[src/rtl/spi_txn_controller.sv]
// SPI mode-0 transaction sequencer on top of an external clock divider.
// Frames multi-byte transfers with chip select and moves bytes over a valid/ready style host interface.
module spi_txn_controller #(
  parameter int LEN_W    = 4,
  parameter int CS_SETUP = 2,
  parameter int CS_HOLD  = 2
) (
  input  logic             i_clk,
  input  logic             i_rst_n,
  input  logic             i_req,
  input  logic [7:0]       i_divisor,
  input  logic [LEN_W-1:0] i_len,
  output logic             o_busy,
  output logic             o_err,
  input  logic [7:0]       i_tx_data,
  output logic             o_tx_ready,
  output logic [7:0]       o_rx_data,
  output logic             o_rx_valid,
  output logic             o_cs_n,
  output logic             o_mosi,
  input  logic             i_miso,
  output logic             o_sclk,
  output logic [8:0]       o_div_config,
  output logic             o_div_start_n,
  input  logic             i_div_idle,
  input  logic             i_div_clk
);

  typedef enum logic [2:0] {
    IDLE, CONFIG, CS_SETUP_ST, START, SHIFT, BYTE_END, CS_HOLD_ST, DONE
  } state_t;

  state_t           state_q, state_d;
  logic             busy_q, busy_d;
  logic             err_q, err_d;
  logic             rx_valid_q, rx_valid_d;
  logic [7:0]       rx_data_q, rx_data_d;
  logic             cs_n_q, cs_n_d;
  logic [8:0]       cfg_q, cfg_d;
  logic             start_n_q, start_n_d;
  logic [7:0]       cache_q, cache_d;
  logic [7:0]       div_q, div_d;
  logic [7:0]       tx_q, tx_d;
  logic [7:0]       rx_q, rx_d;
  logic [LEN_W-1:0] rem_q, rem_d;
  logic [3:0]       bit_q, bit_d;
  logic [7:0]       cnt_q, cnt_d;
  logic             seen_low_q, seen_low_d;
  logic             prev_clk_q;
  logic             tx_ready;
  logic             sclk_rise, sclk_fall;

  assign sclk_rise = i_div_clk & ~prev_clk_q;
  assign sclk_fall = ~i_div_clk & prev_clk_q;

  always_comb begin
    state_d    = state_q;
    busy_d     = busy_q;
    err_d      = 1'b0;
    rx_valid_d = 1'b0;
    rx_data_d  = rx_data_q;
    cs_n_d     = cs_n_q;
    cfg_d      = cfg_q;
    start_n_d  = start_n_q;
    cache_d    = cache_q;
    div_d      = div_q;
    tx_d       = tx_q;
    rx_d       = rx_q;
    rem_d      = rem_q;
    bit_d      = bit_q;
    cnt_d      = cnt_q;
    seen_low_d = seen_low_q;
    tx_ready   = 1'b0;

    unique case (state_q)
      IDLE: begin
        if (i_req) begin
          if (i_divisor < 8'd2 || i_len == '0) begin
            err_d = 1'b1;
          end else begin
            busy_d = 1'b1;
            div_d  = i_divisor;
            rem_d  = i_len;
            cnt_d  = 8'd0;
            if (i_divisor != cache_q) begin
              state_d    = CONFIG;
              cfg_d      = {i_divisor, 1'b1};
              seen_low_d = 1'b0;
            end else begin
              state_d = CS_SETUP_ST;
              cs_n_d  = 1'b0;
            end
          end
        end
      end
      // The divider acknowledges a load by dropping idle and raising it again.
      CONFIG: begin
        if (!i_div_idle) begin
          seen_low_d = 1'b1;
        end else if (seen_low_q) begin
          cfg_d   = 9'd0;
          cache_d = div_q;
          state_d = CS_SETUP_ST;
          cs_n_d  = 1'b0;
          cnt_d   = 8'd0;
        end
      end
      CS_SETUP_ST: begin
        if (cnt_q == 8'd0) begin
          tx_ready = 1'b1;
          tx_d     = i_tx_data;
        end
        if (cnt_q == 8'(CS_SETUP - 1)) begin
          state_d   = START;
          start_n_d = 1'b0;
          bit_d     = 4'd0;
          rx_d      = 8'd0;
        end else begin
          cnt_d = cnt_q + 8'd1;
        end
      end
      START: begin
        if (!i_div_idle) begin
          start_n_d = 1'b1;
          state_d   = SHIFT;
        end
      end
      SHIFT: begin
        if (sclk_rise && bit_q < 4'd8) begin
          rx_d  = {rx_q[6:0], i_miso};
          bit_d = bit_q + 4'd1;
        end
        if (sclk_fall) begin
          tx_d = {tx_q[6:0], 1'b0};
        end
        if (i_div_idle) begin
          state_d = BYTE_END;
        end
      end
      BYTE_END: begin
        rx_data_d  = rx_q;
        rx_valid_d = 1'b1;
        rem_d      = rem_q - LEN_W'(1);
        if (rem_q > LEN_W'(1)) begin
          tx_ready  = 1'b1;
          tx_d      = i_tx_data;
          state_d   = START;
          start_n_d = 1'b0;
          bit_d     = 4'd0;
          rx_d      = 8'd0;
        end else begin
          state_d = CS_HOLD_ST;
          cnt_d   = 8'd0;
        end
      end
      CS_HOLD_ST: begin
        if (cnt_q == 8'(CS_HOLD - 1)) begin
          cs_n_d  = 1'b1;
          state_d = DONE;
        end else begin
          cnt_d = cnt_q + 8'd1;
        end
      end
      DONE: begin
        busy_d  = 1'b0;
        state_d = IDLE;
      end
      default: state_d = IDLE;
    endcase
  end

  always_ff @(posedge i_clk or negedge i_rst_n) begin
    if (!i_rst_n) begin
      state_q    <= IDLE;
      busy_q     <= 1'b0;
      err_q      <= 1'b0;
      rx_valid_q <= 1'b0;
      rx_data_q  <= 8'd0;
      cs_n_q     <= 1'b1;
      cfg_q      <= 9'd0;
      start_n_q  <= 1'b1;
      cache_q    <= 8'd0;
      div_q      <= 8'd0;
      tx_q       <= 8'd0;
      rx_q       <= 8'd0;
      rem_q      <= '0;
      bit_q      <= 4'd0;
      cnt_q      <= 8'd0;
      seen_low_q <= 1'b0;
      prev_clk_q <= 1'b0;
    end else begin
      state_q    <= state_d;
      busy_q     <= busy_d;
      err_q      <= err_d;
      rx_valid_q <= rx_valid_d;
      rx_data_q  <= rx_data_d;
      cs_n_q     <= cs_n_d;
      cfg_q      <= cfg_d;
      start_n_q  <= start_n_d;
      cache_q    <= cache_d;
      div_q      <= div_d;
      tx_q       <= tx_d;
      rx_q       <= rx_d;
      rem_q      <= rem_d;
      bit_q      <= bit_d;
      cnt_q      <= cnt_d;
      seen_low_q <= seen_low_d;
      prev_clk_q <= i_div_clk;
    end
  end

  assign o_busy        = busy_q;
  assign o_err         = err_q;
  assign o_tx_ready    = tx_ready;
  assign o_rx_data     = rx_data_q;
  assign o_rx_valid    = rx_valid_q;
  assign o_cs_n        = cs_n_q;
  assign o_mosi        = tx_q[7];
  assign o_sclk        = i_div_clk & ~cs_n_q;
  assign o_div_config  = cfg_q;
  assign o_div_start_n = start_n_q;

endmodule
[config.mk]
export PLATFORM = ihp-sg13g2
export DESIGN_NAME = spi_txn_controller
export DESIGN_NICKNAME = d
export VERILOG_FILES = /design/src/rtl/spi_txn_controller.sv
export SDC_FILE = /design/constraint.sdc
export NUM_CORES = 1
export LEC_CHECK = 0
export ABC_AREA = 1
export BUFFER_PORTS_ARGS = -buffer_cell sg13g2_buf_2
export CAP_MARGIN = 5
export CORE_MARGIN = 17
export CORE_UTILIZATION = 45
export CTS_CLUSTER_DIAMETER = 50
export DETAILED_ROUTE_END_ITERATION = 10
export HOLD_SLACK_MARGIN = 0.12
export PLACE_DENSITY = 0.71
export SLEW_MARGIN = 30
export SYNTH_ARGS = -nofsm -noshare
export SYNTH_HDL_FRONTEND = slang
export SYNTH_SLANG_ARGS = --single-unit
[constraint.sdc]
create_clock -name i_clk -period 2.4 [get_ports i_clk]
set_input_delay 0 -clock i_clk [delete_from_list [all_inputs] [get_ports i_clk]]
set_output_delay 0 -clock i_clk [all_outputs]
set_load 0.03 [all_outputs]
==> summary.txt, run 1 <==
Tapcells: 0
Max Freq: 671.8 MHz
Top FF cell, synth: dfrbpq_1
Final Wtd Congestion: 0.5012
MaxCap Viol Count: 0
Metal4 WL: 318 µm
Cells after Synth: 445
Worst EP required: 2.61 ns
Crit path arrival time: 1.70 ns
Clk Latency, worst-skew pair: 0.34 ns
Slew headroom: 88.51%
vias: 3,135
failing checks: fanout limit
grt total ovfl: 0
run status: finished with violations
most frequent cells in the layout: nand2_1 (103), dfrbpq_1 (75), o21ai_1 (52)
initial antenna violation count: 0
I/O Buffers: 50
max-fanout violation count: 1
Post-Place Cell Area: 7428 µm²
synth warn: 1
via density per instance: 5.588
power density cells: 569.4 nW/µm²
Core Area: 14,920 µm²
CP startpoint kind: register
Routed Antenna Nets: 0
WL Metal3: 5070 µm
DRT Pass-1 Iters: 4
sequential area share after synthesis: 53.11%
CTS sink count: 75
first-iteration detailed-routing DRC count: 140
TritonCTS clock tree: built
DP Cell Count: 511
total track usage: 6.835%
average wire per standard cell: 20.91 µm
post-route clock skew: 0.007708 ns
commonest non-fill, non-tap cell in the layout: nand2_1
clock buffer depth: 2
Metal2 WL: 6340 µm
Max Slew Vio Count: 0
Setup Fix Bufs, Post-CTS: 0
largest net degree at the start of global routing: 17
critical path type: register to register
Residual DRC: 0
Die Y: 158.0 µm
RSZ-0062 raised after global routing: false
Net Count, Synth: 471
row cnt: 32
I/O pins: 51
Distinct cells, synth: 30
DP Wirelength: 8857 µm
Initial Util: 46.36%
Static Leak: 464.8 nW
first-pass GRT wire length: 19,450 µm
hold crit path type: primary input to register
#FFs+latches synth: 75
CP Capture Type: register
Final min period: 1.489 ns
fin nets: 584
ant diodes: 0
flop2flop setup slack: 0.91 ns
fin crit share: 62.02%
share of cells above drive strength 1: 16.40%
die area: 24,960 µm²
Slew @ Worst Pin: 0.2882 ns
Peak VDD IR: 8.857 mV
htree depth: 4
vias in the first global route: 3,290
hold_ws: 0.1514 ns
Area growth syn-to-layout: 20.04%
crit path max fanout: 8
setup TNS: 0 ns
clk slew on worst S/H paths: 0.03 ns
Die Span X: 158.0 µm
wirelength, routed: 11,730 µm
cts bufs inserted: 17
Setup violations, final: 0
post-cts gate resize count: 0
fin cells: 561
Clock Tree Root: buf_4
Syn Std Cell Area: 6918 µm²
final hold violation count: 0
mean post-synth cell area: 15.55 µm²
Post-Layout Inst Area: 8305 µm²
worst max-delay path, stage by stage, from the launching register on:
cell	delay, ns
dfrbpq_1	0.26
inv_4	0.08
nand2_2	0.09
nor2_1	0.14
nand2_1	0.20
o21ai_1	0.13
o21ai_1	0.08
dlygate4sd3_1	0.39
flip-flops by register name, indices dropped and copies added (netlist names), 3 cells and up:
register	flops
rx_q	8
bit_q	4
cnt_q	8
div_q	8
o_rx_data	8
state_q	3
cache_q	8
o_div_config	9
rem_q	4
tx_q	8
per-stage QoR:
stage / util (%) / setup WS [ns] / power, mW
global route: 55.65 / 0.7374 / 5.044
floorplan: - / 1.334 / 3.538
global placement: 49.78 / 1.053 / 3.826
detailed placement: 49.78 / 0.9254 / 3.869
finish: 55.65 / 0.9115 / 4.729
CTS: 55.65 / 0.9231 / 4.766
path summary, 6_finish.rpt:
| path | cells after the start | to | from |
|---|---|---|---|
| setup / recovery | 7 | rem_q[0]$_DFFE_PN0P_ | state_q[2]$_DFFE_PN0P_ |
| hold / removal | 2 | prev_clk_q$_DFF_PN0_ | i_div_clk |
| setup reg to reg | 7 | rem_q[0]$_DFFE_PN0P_ | state_q[2]$_DFFE_PN0P_ |
| hold reg to reg | 2 | o_div_config[8]$_DFFE_PN0P_ | o_div_config[8]$_DFFE_PN0P_ |
| max in group asynchronous | 5 | o_div_config[3]$_DFFE_PN0P_ | i_rst_n |
| min in group asynchronous | 2 | rem_q[1]$_DFFE_PN0P_ | i_rst_n |
power by group:
part	total, mW	internal [mW]	switching (mW)
Sequential	2.44	2.27	0.163
Combinational	1.45	0.549	0.904
Clock	0.839	0.508	0.330
cell usage after synthesis, types with 3 or more instances:
cell / n / area [µm²]
inv_1: 46 / 250.4
buf_1: 4 / 29.03
nand2_2: 13 / 141.5
nor3_1: 6 / 54.43
nand2b_1: 4 / 36.29
nand2_1: 103 / 747.5
o21ai_1: 52 / 471.7
xnor2_1: 8 / 116.1
mux2_1: 16 / 290.3
nor3_2: 3 / 48.99
nor2b_1: 8 / 72.58
nand3_1: 23 / 208.7
a21oi_1: 11 / 99.79
buf_2: 3 / 27.22
dfrbpq_1: 75 / 3674
buf_4: 3 / 43.55
nor2_1: 46 / 333.8
nand3b_1: 3 / 38.10
nor2_2: 3 / 32.66
final cells by class:
cell class / count / area [µm²]
fill: 821 / 6617
sequential: 75 / 3674
multi-input combinational: 310 / 2829
timing repair buffer: 106 / 1114
clock buffer: 17 / 391.9
inverter: 48 / 268.5
clock inverter: 5 / 27.22
kinds of logic (layout without fill, tap and decap cells):
logic type,count (synthesis),in the layout,synth area share [%]
AO/OA/AOI/OAI,68,68,9.152
XOR/XNOR,9,9,1.888
buffers and inverters,60,176,6.006
flip-flops,75,75,53.11
multiplexers,16,16,4.196
AND/OR/NAND/NOR,217,217,25.65
per-layer routing:
metal	track usage (%)	vias up	share of wire (%)
Metal5	0	-	0
Metal4	0	0	2.7
Metal3	10.55	64	43
Metal2	17.56	1350	54
Metal1	-	1721	-
repair_timing:
| action | 4_1_cts | 5_1_grt |
|---|---|---|
| endpoints found under the setup margin | 0 | 0 |
| hold endpoints to repair | 60 | 0 |
| hold buffers | 28 | 0 |
No activity file was read; power rests on OpenSTA's default activity.
==> run 2: changes to the inputs <==
==> constraint.sdc (replaced) <==
create_clock -name i_clk -period 1.45 [get_ports i_clk]
set_input_delay 0 -clock i_clk [delete_from_list [all_inputs] [get_ports i_clk]]
set_output_delay 0 -clock i_clk [all_outputs]
set_load 0.03 [all_outputs]
==> run 2 against run 1 <==
  * The run still ends with fanout limit unresolved
  * Total power up 66%
  * Sequential cell count stayed put
  * Clock-buffer cell count unchanged
  * Non-clock buffer count did not move
  * Via count is 0.54% higher
  * Setup slack lost 0.76 ns
==> summary.txt, run 2 (synthesized netlist as in run 1, its figures left out) <==
Initial Util: 46.36% (unchanged)
clk slew on worst S/H paths: 0.03 ns (about the same)
internal power: 5.516 mW (was 3.331 mW)
failing checks: fanout limit (unchanged)
Logic pwr share: 30.8% (was 30.7%)
grt total ovfl: 0 (unchanged)
share of power burned in registers: 51.5% (about the same)
Peak VDD IR: 9.692 mV (was 8.857 mV)
row cnt: 32 (unchanged)
Die Y: 158.0 µm (unchanged)
I/O pins: 51 (unchanged)
critical path type: register to register (unchanged)
cts bufs inserted: 17 (unchanged)
run status: finished with violations (unchanged)
Setup violations, final: 0 (unchanged)
CTS sink count: 75 (unchanged)
Max Freq: 768.3 MHz (was 671.8 MHz)
MaxCap Viol Count: 0 (unchanged)
Setup Fix Bufs, Post-CTS: 0 (unchanged)
hold crit path type: primary input to register (unchanged)
power density cells: 944.2 nW/µm² (was 569.4 nW/µm²)
Switch Pwr: 2.321 mW (was 1.397 mW)
total power: 7.838 mW (was 4.729 mW)
Final min period: 1.302 ns (was 1.489 ns)
share of cells above drive strength 1: 16.93% (was 16.40%)
Reg area: 3674 µm² (unchanged)
Clock Tree Root: buf_4 (unchanged)
Clk Latency, worst-skew pair: 0.33 ns (was 0.34 ns)
post-route clock skew: 0.002282 ns (was 0.007708 ns)
Area growth syn-to-layout: 19.98% (was 20.04%)
Worst EP required: 1.64 ns (was 2.61 ns)
Largest register FFs: 9 (unchanged)
DRT Pass-1 Iters: 4 (unchanged)
final core utilization: 55.63% (was 55.65%)
Static Leak: 465.5 nW (was 464.8 nW)
average wire per standard cell: 21.47 µm (was 20.91 µm)
final hold violation count: 0 (unchanged)
# fillers: 818 (was 821)
Final Wtd Congestion: 0.5010 (was 0.5012)
Routed Antenna Nets: 0 (unchanged)
initial antenna violation count: 0 (unchanged)
via density per instance: 5.619 (was 5.588)
I/O Buffers: 50 (unchanged)
Crit path arrival time: 1.49 ns (was 1.70 ns)
vias in the first global route: 3,295 (was 3,290)
die area: 24,960 µm² (unchanged)
most frequent cells in the layout: nand2_1 (103), dfrbpq_1 (75), buf_2 (53) (was nand2_1 (103), dfrbpq_1 (75), o21ai_1 (52))
vias: 3,152 (was 3,135)
DP Wirelength: 9067 µm (was 8857 µm)
largest net degree at the start of global routing: 17 (unchanged)
htree depth: 4 (unchanged)
power share of the clock group: 17.7% (about the same)
Max Slew Vio Count: 0 (unchanged)
first-iteration detailed-routing DRC count: 148 (was 140)
fin crit share: 89.76% (was 62.02%)
wirelength, routed: 12,040 µm (was 11,730 µm)
CP Capture Type: register (unchanged)
Residual DRC: 0 (unchanged)
Sw Ratio: 29.61% (was 29.54%)
ant diodes: 0 (unchanged)
CP startpoint kind: register (unchanged)
Die Span X: 158.0 µm (unchanged)
area of the multi-input gates: 2829 µm² (unchanged)
Core Area: 14,920 µm² (unchanged)
first-pass GRT wire length: 19,980 µm (was 19,450 µm)
Tapcells: 0 (unchanged)
setup TNS: 0 ns (unchanged)
total track usage: 7.000% (was 6.835%)
Slew @ Worst Pin: 0.2835 ns (was 0.2882 ns)
fin nets: 584 (unchanged)
commonest non-fill, non-tap cell in the layout: nand2_1 (unchanged)
RSZ-0062 raised after global routing: false (unchanged)
Slew headroom: 88.69% (was 88.51%)
clock buffer depth: 2 (unchanged)
max-fanout violation count: 1 (unchanged)
crit path max fanout: 8 (unchanged)
TritonCTS clock tree: built (unchanged)
[run 2: area by class of cell]
class                   count  area share (%)
repair buffers            106           13.38
inverters                  48           3.235
flip-flops and latches     75           44.26
clock inverters             5          0.3279
clock buffers              17           4.721
multi-input cells         310           34.08
[run 2: path summary, 6_finish.rpt]
check                                             from                     endpoint  slack, ns  depth (start not counted)
max                             state_q[0]$_DFFE_PN0P_         div_q[1]$_DFFE_PN0P_       0.15                          6
min                                          i_div_clk         prev_clk_q$_DFF_PN0_       0.16                          2
max reg2reg                     state_q[0]$_DFFE_PN0P_         div_q[1]$_DFFE_PN0P_       0.15                          6
min reg2reg                o_div_config[5]$_DFFE_PN0P_  o_div_config[5]$_DFFE_PN0P_       0.29                          2
max in group asynchronous                      i_rst_n       cache_q[3]$_DFFE_PN0P_       0.67                          4
min in group asynchronous                      i_rst_n          tx_q[6]$_DFFE_PN0P_       0.40                          3
[run 2: power by group through the flow]
stage               clock network (mW)  registers [mW]  logic, mW
detailed placement                   0            4.06       2.35
global route                      1.50            4.10       2.74
finish                            1.39            4.04       2.41
floorplan                            0            4.12       1.74
CTS                               1.42            4.04       2.41
global placement                     0            4.04       2.30
[run 2: repair_timing]
action | in CTS | in global routing
hold buffers | 27 | 0
endpoints found under the setup margin | 0 | 11
endpoints found under the hold margin | 54 | 0
gates resized for setup | 0 | 3
[run 2: metal layers]
metal / track usage (%) / wire length (µm) / vias up
Metal1: - / - / 1715
Metal2: 17.77 / 6610 / 1395
Metal3: 10.98 / 5141 / 42
Metal4: 0 / 292 / 0
Metal5: 0 / 0 / -
[run 2: per-stage QoR]
step | std cells | hold slack [ns] | setup slack, ns | cell area, µm²
after floorplan | 445 | 0.03223 | 0.3842 | 6918
after global placement | 512 | 0.1206 | 0.2098 | 7435
after detailed placement | 512 | 0.1222 | 0.1387 | 7435
after CTS | 561 | 0.1498 | 0.1159 | 8295
after global routing | 561 | 0.1392 | 0.0005123 | 8301
final | 561 | 0.1618 | 0.1485 | 8301
[run 2: critical path: stages, from the launching register on]
cell and delay (ns):
dfrbpq_1 0.23, nor2_2 0.10, nand2_2 0.09, nor2_1 0.16
nand2_1 0.24, buf_1 0.20, o21ai_1 0.13
